## src/rtl/symtab_lookup_arb.sv

```systemverilog
// Round-robin arbiter sharing the symtab_cam lookup port among lanes and fencing CAM commits behind lookups.
// Grant to rsp_valid in 4+ cycles (timeout at grant+2+TIMEOUT_CYCLES); only one lookup is in flight and req_ready is 0 outside IDLE.
module symtab_lookup_arb #(
  parameter int NUM_REQ        = 4,
  parameter int KEY_WIDTH      = 64,
  parameter int IDX_WIDTH      = 10,
  parameter int TIMEOUT_CYCLES = 16
) (
  input  logic                         clk,
  input  logic                         rst_n,
  input  logic [NUM_REQ-1:0]           req_valid,
  input  logic [NUM_REQ*KEY_WIDTH-1:0] req_key,
  output logic [NUM_REQ-1:0]           req_ready,
  output logic [NUM_REQ-1:0]           rsp_valid,
  output logic                         rsp_hit,
  output logic [IDX_WIDTH-1:0]         rsp_idx,
  output logic                         rsp_timeout,
  output logic [KEY_WIDTH-1:0]         cam_lookup_key,
  output logic                         cam_lookup_valid,
  input  logic [IDX_WIDTH-1:0]         cam_lookup_idx,
  input  logic                         cam_lookup_hit,
  input  logic                         cam_lookup_ready,
  input  logic                         csr_commit_req,
  output logic                         csr_commit_busy,
  output logic                         cam_commit,
  output logic [31:0]                  stat_lookups,
  output logic [31:0]                  stat_hits,
  output logic [15:0]                  stat_timeouts
);

  localparam int LW = $clog2(NUM_REQ);
  localparam int CW = $clog2(TIMEOUT_CYCLES);

  typedef enum logic [1:0] {S_IDLE, S_ISSUE, S_WAIT, S_COMMIT} state_t;

  state_t               state_q;
  logic [LW-1:0]        last_q, lane_q;
  logic [KEY_WIDTH-1:0] key_q;
  logic [CW-1:0]        cnt_q;
  logic                 pend_q, pend_d;
  logic                 lkv_q, commit_q;
  logic [NUM_REQ-1:0]   rsp_valid_q;
  logic                 rsp_hit_q, rsp_to_q;
  logic [IDX_WIDTH-1:0] rsp_idx_q;
  logic [31:0]          lookups_q, hits_q;
  logic [15:0]          timeouts_q, timeouts_d;

  logic                 win_vld;
  logic [LW-1:0]        win_lane, cand;

  // Rotating priority: search starts one lane past the last winner.
  always_comb begin
    win_vld  = 1'b0;
    win_lane = '0;
    cand     = '0;
    for (int i = 1; i <= NUM_REQ; i++) begin
      cand = LW'((int'(last_q) + i) % NUM_REQ);
      if (!win_vld && req_valid[cand]) begin
        win_vld  = 1'b1;
        win_lane = cand;
      end
    end
  end

  // Gated by rst_n so no grant is visible while reset is held.
  always_comb begin
    req_ready = '0;
    if (rst_n && state_q == S_IDLE && !pend_q && win_vld) req_ready[win_lane] = 1'b1;
  end

  assign pend_d     = csr_commit_req | (pend_q & (state_q != S_COMMIT));
  assign timeouts_d = (timeouts_q == 16'hFFFF) ? timeouts_q : timeouts_q + 16'd1;

  always_ff @(posedge clk or negedge rst_n) begin
    if (!rst_n) begin
      state_q     <= S_IDLE;
      last_q      <= LW'(NUM_REQ - 1);
      lane_q      <= '0;
      key_q       <= '0;
      cnt_q       <= '0;
      pend_q      <= 1'b0;
      lkv_q       <= 1'b0;
      commit_q    <= 1'b0;
      rsp_valid_q <= '0;
      rsp_hit_q   <= 1'b0;
      rsp_idx_q   <= '0;
      rsp_to_q    <= 1'b0;
      lookups_q   <= '0;
      hits_q      <= '0;
      timeouts_q  <= '0;
    end else begin
      lkv_q       <= 1'b0;
      commit_q    <= 1'b0;
      rsp_valid_q <= '0;
      pend_q      <= pend_d;
      case (state_q)
        S_IDLE: begin
          if (pend_q) begin
            state_q  <= S_COMMIT;
            commit_q <= 1'b1;
          end else if (win_vld) begin
            key_q   <= req_key[win_lane*KEY_WIDTH +: KEY_WIDTH];
            lane_q  <= win_lane;
            last_q  <= win_lane;
            lkv_q   <= 1'b1;
            state_q <= S_ISSUE;
          end
        end
        S_ISSUE: begin
          cnt_q   <= '0;
          state_q <= S_WAIT;
        end
        S_WAIT: begin
          if (cam_lookup_ready) begin
            rsp_valid_q <= NUM_REQ'(1) << lane_q;
            rsp_hit_q   <= cam_lookup_hit;
            rsp_idx_q   <= cam_lookup_idx;
            rsp_to_q    <= 1'b0;
            lookups_q   <= lookups_q + 32'd1;
            if (cam_lookup_hit) hits_q <= hits_q + 32'd1;
            state_q     <= S_IDLE;
          end else if (cnt_q == CW'(TIMEOUT_CYCLES - 1)) begin
            rsp_valid_q <= NUM_REQ'(1) << lane_q;
            rsp_hit_q   <= 1'b0;
            rsp_idx_q   <= '0;
            rsp_to_q    <= 1'b1;
            lookups_q   <= lookups_q + 32'd1;
            timeouts_q  <= timeouts_d;
            state_q     <= S_IDLE;
          end else begin
            cnt_q <= cnt_q + CW'(1);
          end
        end
        S_COMMIT: state_q <= S_IDLE;
        default:  state_q <= S_IDLE;
      endcase
    end
  end

  assign rsp_valid        = rsp_valid_q;
  assign rsp_hit          = rsp_hit_q;
  assign rsp_idx          = rsp_idx_q;
  assign rsp_timeout      = rsp_to_q;
  assign cam_lookup_key   = key_q;
  assign cam_lookup_valid = lkv_q;
  assign cam_commit       = commit_q;
  assign csr_commit_busy  = pend_q | (state_q == S_COMMIT);
  assign stat_lookups     = lookups_q;
  assign stat_hits        = hits_q;
  assign stat_timeouts    = timeouts_q;

endmodule

```

## config.mk

```make
export PLATFORM = asap7
export DESIGN_NAME = symtab_lookup_arb
export DESIGN_NICKNAME = d
export VERILOG_FILES = /design/src/rtl/symtab_lookup_arb.sv
export SDC_FILE = /design/constraint.sdc
export NUM_CORES = 1
export LEC_CHECK = 0
export ABC_CLOCK_PERIOD_IN_PS = 445
export BUFFER_PORTS_ARGS = -buffer_cell BUFx4_ASAP7_75t_R
export CAP_MARGIN = 20
export CORE_MARGIN = 2
export CORE_UTILIZATION = 52
export CORNER = TC
export CTS_BUF_LIST = BUFx8_ASAP7_75t_R
export DETAILED_ROUTE_END_ITERATION = 7
export GPL_TIMING_DRIVEN = 0
export PLACE_DENSITY_LB_ADDON = 0.12
export SLEW_MARGIN = 20
export SYNTH_ARGS = -nofsm -noshare
export SYNTH_HDL_FRONTEND = slang
export SYNTH_SLANG_ARGS = --single-unit
export TNS_END_PERCENT = 20
```

## constraint.sdc

```tcl
# times in ps, capacitances in fF
create_clock -name clk -period 445 [get_ports clk]
set_clock_uncertainty 5 [all_clocks]
set_input_delay 111.25 -clock clk [delete_from_list [all_inputs] [get_ports clk]]
set_output_delay 111.25 -clock clk [all_outputs]
set_load 5 [all_outputs]
```

## asap7_excerpts/config.mk

```make
# From asap7/config.mk (excerpt)
# The design's config.mk overrides what is set with ?=.
export DONT_USE_CELLS          = *x1p*_ASAP7* *xp*_ASAP7*
export DONT_USE_CELLS          += SDF* ICG*
export PLACE_DENSITY ?= 0.60
export MIN_ROUTING_LAYER       ?= M2
export MIN_CLK_ROUTING_LAYER   ?= M4
export MAX_ROUTING_LAYER       ?= M7
```

## asap7_excerpts/tech.lef

```lef
# From asap7/lef/asap7_tech_1x_201209.lef (excerpt)
LAYER M2
  TYPE ROUTING ;
  DIRECTION HORIZONTAL ;
  WIDTH 0.018 ;
  PITCH 0.045 0.036 ;
END M2
LAYER M3
  TYPE ROUTING ;
  DIRECTION VERTICAL ;
  PITCH 0.036 ;
  WIDTH 0.018 ;
END M3
LAYER M4
  TYPE ROUTING ;
  DIRECTION HORIZONTAL ;
  PITCH 0.048 ;
  WIDTH 0.024 ;
END M4
LAYER M5
  TYPE ROUTING ;
  DIRECTION VERTICAL ;
  PITCH 0.048 ;
  WIDTH 0.024 ;
END M5
LAYER M6
  TYPE ROUTING ;
  DIRECTION HORIZONTAL ;
  PITCH 0.064 ;
  WIDTH 0.032 ;
END M6
LAYER M7
  TYPE ROUTING ;
  DIRECTION VERTICAL ;
  PITCH 0.064 ;
  WIDTH 0.032 ;
  TYPE ROUTING ;
  DIRECTION VERTICAL ;
END M7
# From asap7/lef/asap7sc7p5t_28_R_1x_220121a.lef (excerpt)
SITE asap7sc7p5t
  CLASS CORE ;
  SIZE 0.054 BY 0.270 ;
END asap7sc7p5t
```

## asap7_excerpts/setRC.tcl

```tcl
# From asap7/setRC.tcl (excerpt)
# kohm/um and fF/um, for estimates until the routed wires are extracted.
set_layer_rc -layer M2 -resistance 4.62311E-02 -capacitance 1.84542E-01
set_layer_rc -layer M3 -resistance 3.63251E-02 -capacitance 1.53955E-01
set_layer_rc -layer M4 -resistance 2.03083E-02 -capacitance 1.89434E-01
set_layer_rc -layer M5 -resistance 1.93005E-02 -capacitance 1.71593E-01
set_layer_rc -layer M6 -resistance 1.18619E-02 -capacitance 1.76146E-01
set_layer_rc -layer M7 -resistance 1.25311E-02 -capacitance 1.47030E-01
set_wire_rc -signal -resistance 3.23151E-02 -capacitance 1.73323E-01
set_wire_rc -clock -resistance 5.13971E-02 -capacitance 1.44549E-01
```

## asap7_excerpts/cells.lib

```liberty
/* Parts of the Liberty data used for synthesis and timing (excerpt, values as in the source). It
   holds, for a selection of cell families, the type with the most instances after synthesis (run
   1). It also covers part of the worst setup path after synthesis (run 1). Delay tables are given
   for some arcs of that path, cut to the rows and columns near its slews and loads. Where several
   tables fit an arc's edges, the slowest sets its delay; tables that set no delay on this path are
   left out. Further tables are examples, with their first few index points only. All files have the
   units and conditions of the first. Everything else is left out. */
/* asap7/lib/NLDM/asap7sc7p5t_AO_RVT_TT_nldm_211120.lib.gz */
library (asap7sc7p5t_AO_RVT_TT_nldm_211120) {
  delay_model : table_lookup;
  capacitive_load_unit (1,ff);
  leakage_power_unit : "1pW";
  time_unit : "1ps";
  voltage_unit : "1V";
  nom_temperature : 25;
  nom_voltage : 0.7;
  operating_conditions (PVT_0P7V_25C) {
    process : 1;
    temperature : 25;
    voltage : 0.7;
  }
  cell (AO221x1_ASAP7_75t_R) {
    area : 0.1458;
    leakage_power () {
      value : 116.07;
    }
    pin (Y) {
      direction : output;
      function : "(A1 * A2) + (B1 * B2) + (C)";
    }
    pin (A1) {
      direction : input;
      capacitance : 0.47191;
    }
    pin (A2) {
      direction : input;
      capacitance : 0.437606;
    }
    pin (B1) {
      direction : input;
      capacitance : 0.517836;
    }
    pin (B2) {
      direction : input;
      capacitance : 0.484954;
    }
    pin (C) {
      direction : input;
      capacitance : 0.481658;
    }
  }
}
/* asap7/lib/NLDM/asap7sc7p5t_INVBUF_RVT_TT_nldm_220122.lib.gz */
library (asap7sc7p5t_INVBUF_RVT_TT_nldm_211120) {
  lu_table_template (delay_template_7x7_x1) {
    variable_1 : input_net_transition;
    variable_2 : total_output_net_capacitance;
  }
  cell (BUFx2_ASAP7_75t_R) {
    area : 0.0729;
    pin (Y) {
      direction : output;
      function : "A";
      timing () {
        related_pin : "A";
        timing_sense : positive_unate;
        timing_type : combinational;
        cell_rise (delay_template_7x7_x1) {
          index_1 ("5, 10, 20, 40, 80");
          index_2 ("2.88, 5.76");
          values ( \
            "20.4947, 26.5415", \
            "22.2233, 28.3809", \
            "25.515, 31.5351", \
            "31.04, 37.1229", \
            "38.488, 44.615" \
          );
        }
      }
    }
    pin (A) {
      direction : input;
      capacitance : 0.534279;
    }
  }
  cell (INVx1_ASAP7_75t_R) {
    area : 0.04374;
    leakage_power () {
      value : 51.1588;
    }
    pin (Y) {
      direction : output;
      function : "!A";
    }
    pin (A) {
      direction : input;
      capacitance : 0.619928;
    }
  }
}
/* asap7/lib/NLDM/asap7sc7p5t_OA_RVT_TT_nldm_211120.lib.gz */
library (asap7sc7p5t_OA_RVT_TT_nldm_211120) {
  lu_table_template (delay_template_7x7_x1) {
    variable_1 : input_net_transition;
    variable_2 : total_output_net_capacitance;
  }
  cell (OA211x2_ASAP7_75t_R) {
    area : 0.11664;
    leakage_power () {
      value : 158.446;
    }
    pin (Y) {
      direction : output;
      function : "(A1 * B * C) + (A2 * B * C)";
      timing () {
        related_pin : "B";
        timing_sense : positive_unate;
        timing_type : combinational;
        when : "(A1 * !A2 * C)";
        cell_rise (delay_template_7x7_x1) {
          index_1 ("10, 20, 40");
          index_2 ("1.44, 2.88");
          values ( \
            "28.1596, 32.3016", \
            "30.5514, 34.6914", \
            "35.2752, 39.3389" \
          );
        }
      }
    }
    pin (A1) {
      direction : input;
      capacitance : 0.488092;
    }
    pin (A2) {
      direction : input;
      capacitance : 0.516908;
    }
    pin (B) {
      direction : input;
      capacitance : 0.393812;
    }
    pin (C) {
      direction : input;
      capacitance : 0.404454;
    }
  }
}
/* asap7/lib/NLDM/asap7sc7p5t_SEQ_RVT_TT_nldm_220123.lib */
library (asap7sc7p5t_SEQ_RVT_TT_nldm_220123) {
  power_lut_template (passive_power_template_7x1) {
    variable_1 : input_transition_time;
  }
  cell (DFFASRHQNx1_ASAP7_75t_R) {
    area : 0.37908;
    leakage_power () {
      value : 288.555;
    }
    pin (QN) {
      direction : output;
      function : "IQN";
    }
    pin (CLK) {
      direction : input;
      capacitance : 0.462899;
      internal_power () {
        when : "(!D * !RESETN * !SETN * !QN)";
        rise_power (passive_power_template_7x1) {
          index_1 ("5, 10");
          values ( \
            "0.267014, 0.264108" \
          );
        }
      }
    }
    pin (D) {
      direction : input;
      capacitance : 0.561679;
    }
    pin (RESETN) {
      direction : input;
      capacitance : 0.73979;
    }
    pin (SETN) {
      direction : input;
      capacitance : 1.07945;
    }
    ff (IQN,IQNN) {
      clear : "!SETN";
      clocked_on : "CLK";
      next_state : "!D";
      preset : "!RESETN";
    }
  }
}
/* asap7/lib/NLDM/asap7sc7p5t_SIMPLE_RVT_TT_nldm_211120.lib.gz */
library (asap7sc7p5t_SIMPLE_RVT_TT_nldm_211120) {
  lu_table_template (delay_template_7x7_x1) {
    variable_1 : input_net_transition;
    variable_2 : total_output_net_capacitance;
  }
  cell (AND2x2_ASAP7_75t_R) {
    area : 0.08748;
    leakage_power () {
      value : 149.786;
    }
    pin (Y) {
      direction : output;
      function : "(A * B)";
      timing () {
        related_pin : "A";
        timing_sense : positive_unate;
        timing_type : combinational;
        cell_rise (delay_template_7x7_x1) {
          index_1 ("10, 20, 40");
          index_2 ("1.44, 2.88, 5.76");
          values ( \
            "20.8447, 24.452, 30.7625", \
            "23.1758, 26.7769, 33.0713", \
            "27.0086, 30.6699, 37.0588" \
          );
        }
      }
    }
    pin (A) {
      direction : input;
      capacitance : 0.483326;
    }
    pin (B) {
      direction : input;
      capacitance : 0.526322;
    }
  }
  cell (AND4x1_ASAP7_75t_R) {
    area : 0.10206;
    pin (Y) {
      direction : output;
      function : "(A * B * C * D)";
      timing () {
        related_pin : "C";
        timing_sense : positive_unate;
        timing_type : combinational;
        cell_rise (delay_template_7x7_x1) {
          index_1 ("5, 10, 20, 40");
          index_2 ("2.88, 5.76");
          values ( \
            "40.2622, 52.5366", \
            "41.2794, 53.57", \
            "43.0939, 55.3747", \
            "46.5106, 58.8373" \
          );
        }
      }
    }
    pin (A) {
      direction : input;
      capacitance : 0.59462;
    }
    pin (B) {
      direction : input;
      capacitance : 0.552521;
    }
    pin (C) {
      direction : input;
      capacitance : 0.549304;
    }
    pin (D) {
      direction : input;
      capacitance : 0.567779;
    }
  }
  cell (NAND2x1_ASAP7_75t_R) {
    area : 0.08748;
    pin (Y) {
      direction : output;
      function : "(!A) + (!B)";
      timing () {
        related_pin : "A";
        timing_sense : negative_unate;
        timing_type : combinational;
        cell_rise (delay_template_7x7_x1) {
          index_1 ("5, 10");
          index_2 ("0.72, 1.44, 2.88");
          values ( \
            "10.3771, 13.3413, 19.1228", \
            "12.0925, 15.154, 20.9162" \
          );
        }
      }
    }
    pin (A) {
      direction : input;
      capacitance : 0.990183;
    }
    pin (B) {
      direction : input;
      capacitance : 0.990331;
    }
  }
  cell (OR2x2_ASAP7_75t_R) {
    area : 0.08748;
    pin (Y) {
      direction : output;
      function : "(A) + (B)";
      timing () {
        related_pin : "B";
        timing_sense : positive_unate;
        timing_type : combinational;
        cell_rise (delay_template_7x7_x1) {
          index_1 ("5, 10, 20");
          index_2 ("1.44, 2.88");
          values ( \
            "17.883, 21.28", \
            "19.582, 23.0386", \
            "22.9323, 26.2979" \
          );
        }
      }
    }
    pin (A) {
      direction : input;
      capacitance : 0.506717;
    }
    pin (B) {
      direction : input;
      capacitance : 0.520764;
    }
  }
}
```

==> Yosys cells after proc, flatten, opt, wreduce, memory -nomap -nowiden <==
Cells that the tools add are included.
{ "totals": {"register_bits": 173, "input_bits": 275, "out_inout_bits": 167, "elab_cells": 110} }
{ "classes": {"addsub": 8, "magnitude_cmp": 6, "eq_ne": 10, "n_shift": 2, "n_mux": 43, "bitwise": 6, "reduce_logical": 20} }
{ "op_table": {"columns": ["op", "count"], "rows": [
  ["$shiftx 256x9->64", 1],
  ["$add 32x1->32 const B", 2],
  ["$mux 32", 2],
  ["$mux 4", 6],
  ["$mux 10", 2],
  ["$mux 1", 18],
  ["$add 16x1->16 const B", 1],
  ["$eq 16x16->1 const B", 1],
  ["$mux 2", 8],
  ["$lt 2x3->1 const B", 5],
  ["$reduce_and 3->1", 3],
  ["$bmux 1 s2", 4],
  ["$pmux 2 s4", 1],
  ["$pmux 4 s2", 1],
  ["$logic_and 1x1->1", 7],
  ["$ne 2x2->1 const B", 3],
  ["$ne 3x3->1 const B", 2],
  ["$add 2x1->2 const B", 2],
  ["$add 2x2->2 const B", 2],
  ["$add 4x1->4 const B", 1],
  ["$eq 2x2->1 const B", 2],
  ["$eq 4x4->1 const B", 1],
  ["$logic_not 1->1", 4],
  ["$reduce_and 2->1", 2],
  ["10 further kinds", 14]
]} }

==> Logic depth before layout (Yosys ltp) <==
Gate-level depths: netlist (run 1).
{ "logic_depth": {"depth_word": 18, "ltp_mapped": 9, "mapped_depth_nobuf": 6} }

==> Worst setup path after synthesis (run 1) <==
OpenSTA, ideal clock, no wires.
{ "synth_timing": {"path_kind": "input -> output", "start": "input port req_valid[1]", "end": "output port req_ready[0]", "arrival_ps": 305.5, "required_time_ps": 328.8, "slack_ps": 23.3, "stages": 7, "n_path_buf": 2, "path_cell_list": "NAND2x1 OA211x2 OR2x2 BUFx2 BUFx2 AND2x2 AND4x1"} }
{ "synth_via": {"elab_chain_len": 17, "elab_cells_between_ends": 29, "classes_between": "order compare: 2; mux: 19; reduce/logical: 8"} }
{ "synth_lines": {"columns": ["element", "line", "rtl"], "rows": [
  ["start, declared", "11", "input logic [NUM_REQ-1:0] req_valid,"],
  ["$bmux 1 s2", "58", "if (!win_vld && req_valid[cand]) begin"],
  ["$mux 1 (not written as such)", "58", null],
  ["$mux 1", "58", null],
  ["$logic_not 1->1", "58", null],
  ["$logic_and 1x1->1", "58", null],
  ["$mux 1", "58", null],
  ["$logic_not 1->1", "58", null],
  ["$logic_and 1x1->1", "58", null],
  ["$mux 1", "58", null],
  ["$logic_not 1->1", "58", null],
  ["$logic_and 1x1->1", "58", null],
  ["$mux 2", "58", null],
  ["$lt 2x3->1 (not written as such) / $ge 2x1->1 (equally long branches)", "68", "if (rst_n && state_q == S_IDLE && !pend_q && win_vld) req_ready[win_lane] = 1'b1;"],
  ["$logic_and 1x1->1 (not written as such)", "68", null],
  ["$mux 1 (not written as such)", "68", null],
  ["$demux 1 s2", "68", null],
  ["$mux 4 *", "68", null],
  ["end, declared", "13", "output logic [NUM_REQ-1:0] req_ready,"]
]} }
Every way passes the cells marked *; elsewhere a longest branch is shown, timed or not. The select of a mux whose other input is x is not followed.

==> Worst setup path in the final report (run 1) <==
{ "layout_timing": {"start": "input port req_valid[1]", "end": "output port req_ready[2]"} }
The elaborated chain is that of the path after synthesis.

==> The excerpt's cells in the synthesized netlist (run 1) <==
{ "synth_cells_by_type": {"columns": ["cell_type", "count", "total_area_um2"], "rows": [
  ["INVx1", 179, 7.829],
  ["DFFASRHQNx1", 173, 65.581],
  ["AND2x2", 142, 12.422],
  ["AO221x1", 128, 18.662],
  ["OA211x2", 67, 7.815],
  ["BUFx2", 61, 4.447],
  ["OR2x2", 14, 1.225],
  ["AND4x1", 11, 1.123],
  ["NAND2x1", 9, 0.787],
  ["other types (26)", 264, 30.939],
  ["total", 1048, 150.830]
]} }

==> Slew, load and delay along the worst setup path after synthesis (run 1) <==
OpenSTA, ideal clock, no wires.
{ "synth_path_start": {"path_kind": "input -> output", "input_arrival_ps": 111.2} }
{ "synth_path_arcs": {"columns": ["cell_type", "pins", "edges", "input_slew_ps", "fanout", "load_fF", "arc_delay_ps"], "rows": [
  ["NAND2x1", "A to Y", "fall to rise", 0.0, 2, 0.94, 9.5],
  ["OA211x2", "B to Y", "rise to rise", 20.9, 2, 1.47, 30.9],
  ["OR2x2", "B to Y", "rise to rise", 14.9, 3, 1.60, 21.6],
  ["BUFx2", "A to Y", "rise to rise", 12.5, 10, 4.90, 27.3],
  ["BUFx2", "A to Y", "rise to rise", 25.3, 10, 4.85, 31.1],
  ["AND2x2", "A to Y", "rise to rise", 25.2, 2, 1.10, 23.3],
  ["AND4x1", "C to Y", "rise to rise", 10.8, 1, 5.00, 50.5]
]} }
{ "synth_capture": {"arrival_ps": 305.5, "required_time_ps": 328.8, "slack_ps": 23.3} }

==> key figures, run 1 <==
Yosys
  – Ys flop type: DFFASRHQNx1
  – Synth async-reset ratio: 100%
  – Syn_area_per_cell: 0.144 µm²
  – Commonest cells in the netlist: INVx1, DFFASRHQNx1, AND2x2, AO221x1, OA211x2
  – Cell Area, Synth: 151 µm²
  – Ys Warns: 1
  – Largest area contributor in the netlist: DFFASRHQNx1
  – Seq/Total Area, Yosys: around 43%
  – Top cell type's share of synthesized area: 43.5%
  – Cells after synthesis: 1048
  – Count leader, synth: INVx1
  – Top post-synthesis cells by area: DFFASRHQNx1, AO221x1, AND2x2
  – #FFs+latches synth: between 150 and 200
  – Synth cell types: 35

GRT
  – First-pass GRT wire length: 7.02 mm
  – Pin count of the biggest net entering global routing: 71
  – Vias in the first global route: 12.4k
  – Total gr overflow: 0
  – Overall Global Routing Usage: between 10 and 15%

Cells and area
  – Area growth syn-to-layout: 41.1%
  – Net count, final: 1960
  – Fraction of layout cells with a size suffix above 1: 49.7%
  – Filler cells: 1463
  – Sequential Area: 65.6 µm²
  – Multi-input gate area: 71.5 µm²
  – Final Util: 75.0%
  – Final std cells w/o fill: 1820
  – Ant. Diodes: 0

Min path
  – Hold Path Class: in -> async

Route
  – Antenna Nets Post-Route: 0
  – DRT Pass-1 Iters: 5
  – Vias: 13.2k
  – Drt via density: 7.27
  – DRC Markers: 0
  – Initial DRC count: about 530
  – Total wire length: roughly 4.8 mm
  – WL per Instance: roughly 2.7 µm

Power
  – Leak: around 180 nW
  – Pwr Total: 0.00219 W
  – Power per cell area: 10300 nW/µm²
  – Worst IR drop on VDD: 0.00447 V

STA
  – Period minus WS final: 438 ps
  – FMAX: 2280 MHz
  – Setup-failing EPs final: 0
  – Min Hold Slack: 35.0 ps
  – Max_slew headroom: 60.1%
  – Pins Over Slew Limit: 0
  – Worst-Margin Slew: 128 ps
  – RSZ-0062 raised after global routing: false
  – Final Cycle Share: a little over nine tenths
  – Final Hold Viols: 0

Critical path
  – Flop-to-flop setup slack: 98 ps
  – Critical path endpoint category: primary output
  – Crit path kind: in -> out
  – Worst setup SP type: primary input
  – Worst-path fanout max: 19
  – Worst EP required: ~330 ps
  – Arrival time worst endpoint: between 300 and 400 ps

Placed design
  – RePlAce Congestion: 0.610
  – Count of input and output buffers: 441
  – Placed Cells: 1787
  – Final HPWL DP: 4.04 mm

Flow run
  – Max cap viols: 0

CTS
  – Clock-pin slew on the worst setup and hold paths: 18 ps
  – CTS Buf Count: 17
  – Clock latency at the later pin of the worst-skew pair: 67 ps
  – CTS tree: built
  – Max clock buf depth: 2
  – Clock sinks: 173
  – H-tree levels: 4
  – Root Buffer: BUFx8

Status
  – Outcome: finished, final reports clean

Floorplan
  – Placeable Area: roughly 280 µm²
  – Site row count: a little over 60
  – Die Span Y: approximately 21 µm
  – Initial Utilization: between 50% and 60%
  – Die X: 21.0 µm
  – Ports: 442
  – Die area: roughly 440 µm²
[cells in the final DEF, fill, tap and decap left out, types with 14 or more instances in the layout]
cell	synthesis	routed
OR4x1	26	26
BUFx4	0	440
NOR2x1	19	19
TIEHIx1	1	173
OR3x1	32	32
BUFx3	9	17
BUFx2	61	54
AO221x1	128	128
AND3x1	25	25
AND2x2	142	142
OR5x1	20	20
DFFASRHQNx1	173	173
BUFx8	0	18
AO21x1	24	24
OR2x2	14	14
OA211x2	67	67
INVx1	179	183
XNOR2x2	59	59
[per-layer routing]
metal	GRT usage (%)	vias up	wire length, µm
M1	-	4766	-
M2	23.3	6988	1370
M3	23.8	1193	2120
M4	9.48	283	864
M5	7.54	2	487
M6	0	0	0
M7	0	-	0
[critical path: stages]
cell    delay, ps
BUFx4          27
NOR2x1         12
OR3x1          28
BUFx3          38
AND2x2         31
AND4x1         31
BUFx4          33
[worst paths after layout]
path                                        from  cells past startpoint                        endpoint
setup / recovery                    req_valid[1]                      7                    req_ready[2]
hold / removal                             rst_n                      1    stat_lookups[31]$_DFFE_PN0P_
setup reg to reg           last_q[1]$_DFFE_PN1P_                      8  cam_lookup_key[48]$_DFFE_PN0P_
hold reg to reg              rsp_hit$_DFFE_PN0P_                      1             rsp_hit$_DFFE_PN0P_
max in group asynchronous                  rst_n                      2  cam_lookup_key[22]$_DFFE_PN0P_
min in group clk             rsp_hit$_DFFE_PN0P_                      1             rsp_hit$_DFFE_PN0P_
[sequential cells by signal, indices dropped and copies added (netlist names), 2 cells and up]
register        flops
cam_lookup_key     64
cnt_q               4
lane_q              2
last_q              2
rsp_idx            10
rsp_valid           4
stat_hits          32
stat_lookups       32
stat_timeouts      16
state_q             2
[per-stage QoR]
step,area [µm²],TNS [ps],setup slack (ps)
6_report,213,0,7.16
5_1_grt,213,0,1.16
4_1_cts,212,0,0.725
3_5_place_dp,208,-169,-45.5
3_3_place_gp,207,-332,-83.9
2_1_floorplan,158,0,23.3
[cell families (layout without fill, tap and decap cells)]
group                  Yosys count  count (layout)  share of synthesized area (%)
AND/OR/NAND/NOR                307             308                           19.0
buffers and inverters          257             732                           9.27
AO/OA/AOI/OAI                  243             243                           21.0
flip-flops                     173             173                           43.5
XOR/XNOR                        67              67                           7.20
other                            1             173                         0.0290
[power by group]
part           internal, W  total (W)  switching, W
Combinational     0.000544    0.00119      0.000650
Sequential        0.000612   0.000680     0.0000686
Clock             0.000148   0.000317      0.000169
[what timing repair did]
| item | in CTS | in global routing |
|---|---|---|
| setup buffers | 5 | 2 |
| endpoints found under the setup margin | 4 | 2 |
| hold buffers | 0 | 0 |
| hold endpoints to repair | 0 | 0 |
| gates resized for setup | 5 | 1 |
| pin swaps | 1 | 1 |
| gates cloned | 0 | 1 |
[area by class of cell]
type	count	share of cell area, %
Clock inverter	12	0.535
Inverter	182	3.78
Buffer	70	2.66
Multi-Input combinational cell	618	33.6
Clock buffer	18	1.48
Tap cell	124	1.70
Sequential cell	173	30.8
Tie cell	173	3.56
Timing Repair Buffer	450	21.9
No activity file was read; power rests on OpenSTA's default activity.
==> run 2: changes to the inputs <==
--- a/config.mk
+++ b/config.mk
@@ -15,6 +15,7 @@
 export DETAILED_ROUTE_END_ITERATION = 7
 export GPL_TIMING_DRIVEN = 0
 export PLACE_DENSITY_LB_ADDON = 0.12
+export SETUP_SLACK_MARGIN = 40.0
 export SLEW_MARGIN = 20
 export SYNTH_ARGS = -nofsm -noshare
 export SYNTH_HDL_FRONTEND = slang
==> run 2 against run 1 <==
  * Sequential power hardly changed
  * Final cell count rose by 0.66%
  * Die area is the same
  * Critical path depth is 1 higher
  * Design area grew 1.2%
  * Sequential cell count unchanged
  * Fmax fell by 1.1%
  * Via count shrank 0.45%
  * Clock-buffer cell count did not move
  * Critical path type unchanged
  * Largest cell class unchanged
==> key figures, run 2 (same netlist as run 1, synthesis figures left out) <==
Floorplan
  – Ports: between 400 and 500
  – Die area: 442 µm²
  – Initial Utilization: a little over half
  – Die Span Y: 21.0 µm
  – Site row count: 62
  – Placeable Area: 284 µm²
  – Die X: between 20 and 25 µm

CTS
  – Clock-pin slew on the worst setup and hold paths: 20 ps
  – Cts hold-fix bufs: 0
  – Root Buffer: BUFx8
  – Max clock buf depth: 2
  – Clock sinks: 173
  – H-tree levels: 4
  – Clock latency at the later pin of the worst-skew pair: 66 ps
  – CTS tree: built
  – CTS Buf Count: 17

Cells and area
  – Most common cell after layout, fill and taps aside: BUFx4
  – Ant. Diodes: 0
  – Commonest non-fill, non-tap cells in the layout: BUFx4, INVx1, DFFASRHQNx1, TIEHIx1, AND2x2
  – Final std cells w/o fill: 1832
  – Largest register FFs: 64
  – Net count, final: approximately 2.0k
  – Fraction of layout cells with a size suffix above 1: 50.5%
  – Area growth syn-to-layout: 42.7%

Critical path
  – Worst setup SP type: primary input
  – Flop-to-flop setup slack: about 69 ps
  – Worst reg2reg endpoint: cam_lookup_key[2]$_DFFE_PN0P_
  – RR Startpoint: last_q[0]$_DFFE_PN1P_
  – Worst-path fanout max: 10
  – Top delay family on crit path: buffers and inverters
  – R2R depth: 10
  – CP max stage delay: 33 ps
  – CP dominant cell by count: BUFx3
  – Critical path endpoint category: primary output
  – CP max stage cell: AND4x2
  – Arrival time worst endpoint: 327 ps
  – Crit path kind: in -> out
  – Worst-path cell chain: BUFx4 > NOR2x1 > OR3x1 > BUFx3 > BUFx3 > AND2x4 > AND4x2 > BUFx6f
  – Worst path buffer plus inverter count: 4
  – Worst EP required: approximately 330 ps

Route
  – DRT Pass-1 Iters: 4
  – Initial DRC count: 390
  – Wl on M2: 1.34 mm
  – Drt via density: 7.19
  – WL per Instance: roughly 2.6 µm
  – Wire length on M3: 2.08 mm
  – M4 Wirelength: 887 µm
  – Antenna Nets Post-Route: 0
  – Total wire length: between 4 and 5 mm
  – Vias: 13.2k
  – DRC Markers: 0

GRT
  – Pin count of the biggest net entering global routing: around 60
  – Total gr overflow: 0
  – First-pass GRT wire length: 7.00 mm
  – Overall Global Routing Usage: 12.8%
  – Vias in the first global route: 12.4k

Placed design
  – RePlAce Congestion: 0.611
  – Final HPWL DP: about 4 mm
  – Count of input and output buffers: around 440
  – Placed Cells: around 1.8k
  – DP Worst Slack: -42.1 ps

Power
  – Sequential share of power: 30.5%
  – Net Sw Power: around 0.00090 W
  – Clk pwr share: 14.7%
  – Combinational fraction of design power: a little over half
  – Internal: ~0.0013 W
  – Worst IR drop on VDD: 0.00362 V
  – Leak: 183 nW
  – Power per cell area: between 10000 and 15000 nW/µm²
  – Sw Share: 40.3%

Min path
  – Hold Path Class: in -> async

STA
  – Final worst-path setup slack: about 2.2 ps
  – Period minus WS final: ~440 ps
  – RSZ-0062 raised after global routing: true
  – Worst-Margin Slew: 119 ps
  – Final Hold Viols: 0
  – Max_slew headroom: between 60% and 70%
  – Setup TNS: 0 ps
  – Setup-failing EPs final: 0
  – Pins Over Slew Limit: 0
  – FMAX: 2260 MHz
  – Final Cycle Share: 99.5%

Status
  – Outcome: finished, final reports clean

Flow run
  – Max cap viols: 0
[run 2: layout make-up]
class	count	area, µm²
multi-input combinational	617	71.6
fill	1450	68.6
sequential	173	65.6
timing repair buffer	456	47.8
inverter	182	8.06
tie	173	7.57
buffer	75	6.56
tap	124	3.62
clock buffer	18	3.15
clock inverter	14	1.37
[run 2: per-stage QoR]
step           total power, W  hold WS [ps]  instance area, µm²  util, %
3_3_place_gp          0.00186          51.9                 207     73.0
3_5_place_dp          0.00187          54.9                 208     73.3
6_report              0.00223          30.4                 215     75.8
2_1_floorplan         0.00145          50.2                 158        -
5_1_grt               0.00230          28.3                 215     75.8
4_1_cts               0.00223          38.9                 215     75.7
[run 2: repair_timing]
item / CTS / global route
gates resized for setup: 23 / 7
gates cloned: 2 / 0
setup endpoints to repair: 4 / 4
pin swaps: 5 / 3
setup buffers: 11 / 0
[run 2: how the worst max path moves through the flow]
stage | slack (ps) | startpoint | to | depth (start not counted)
2_1_floorplan | 37 | req_valid[1] | req_ready[1] | 6
3_3_place_gp | -103 | rst_n | req_ready[1] | 3
3_5_place_dp | -42 | req_valid[1] | req_ready[1] | 8
4_1_cts | 4 | last_q[0]$_DFFE_PN1P_ | req_ready[2] | 8
5_1_grt | -7 | last_q[0]$_DFFE_PN1P_ | req_ready[2] | 8
6_report | 2 | req_valid[1] | req_ready[2] | 8
[run 2: per-layer routing]
| layer | up-vias | global-route usage [%] |
|---|---|---|
| M7 | - | 0 |
| M3 | 1165 | 23.8 |
| M5 | 6 | 7.46 |
| M6 | 4 | 0 |
| M1 | 4785 | - |
| M2 | 6923 | 23.1 |
| M4 | 290 | 9.64 |
[run 2: power groups by stage]
stage | registers [W] | logic (W) | clock network (W)
2_1_floorplan | 0.000682 | 0.000772 | 0
3_3_place_gp | 0.000690 | 0.00117 | 0
3_5_place_dp | 0.000692 | 0.00118 | 0
4_1_cts | 0.000680 | 0.00122 | 0.000329
5_1_grt | 0.000687 | 0.00127 | 0.000343
6_report | 0.000680 | 0.00122 | 0.000327
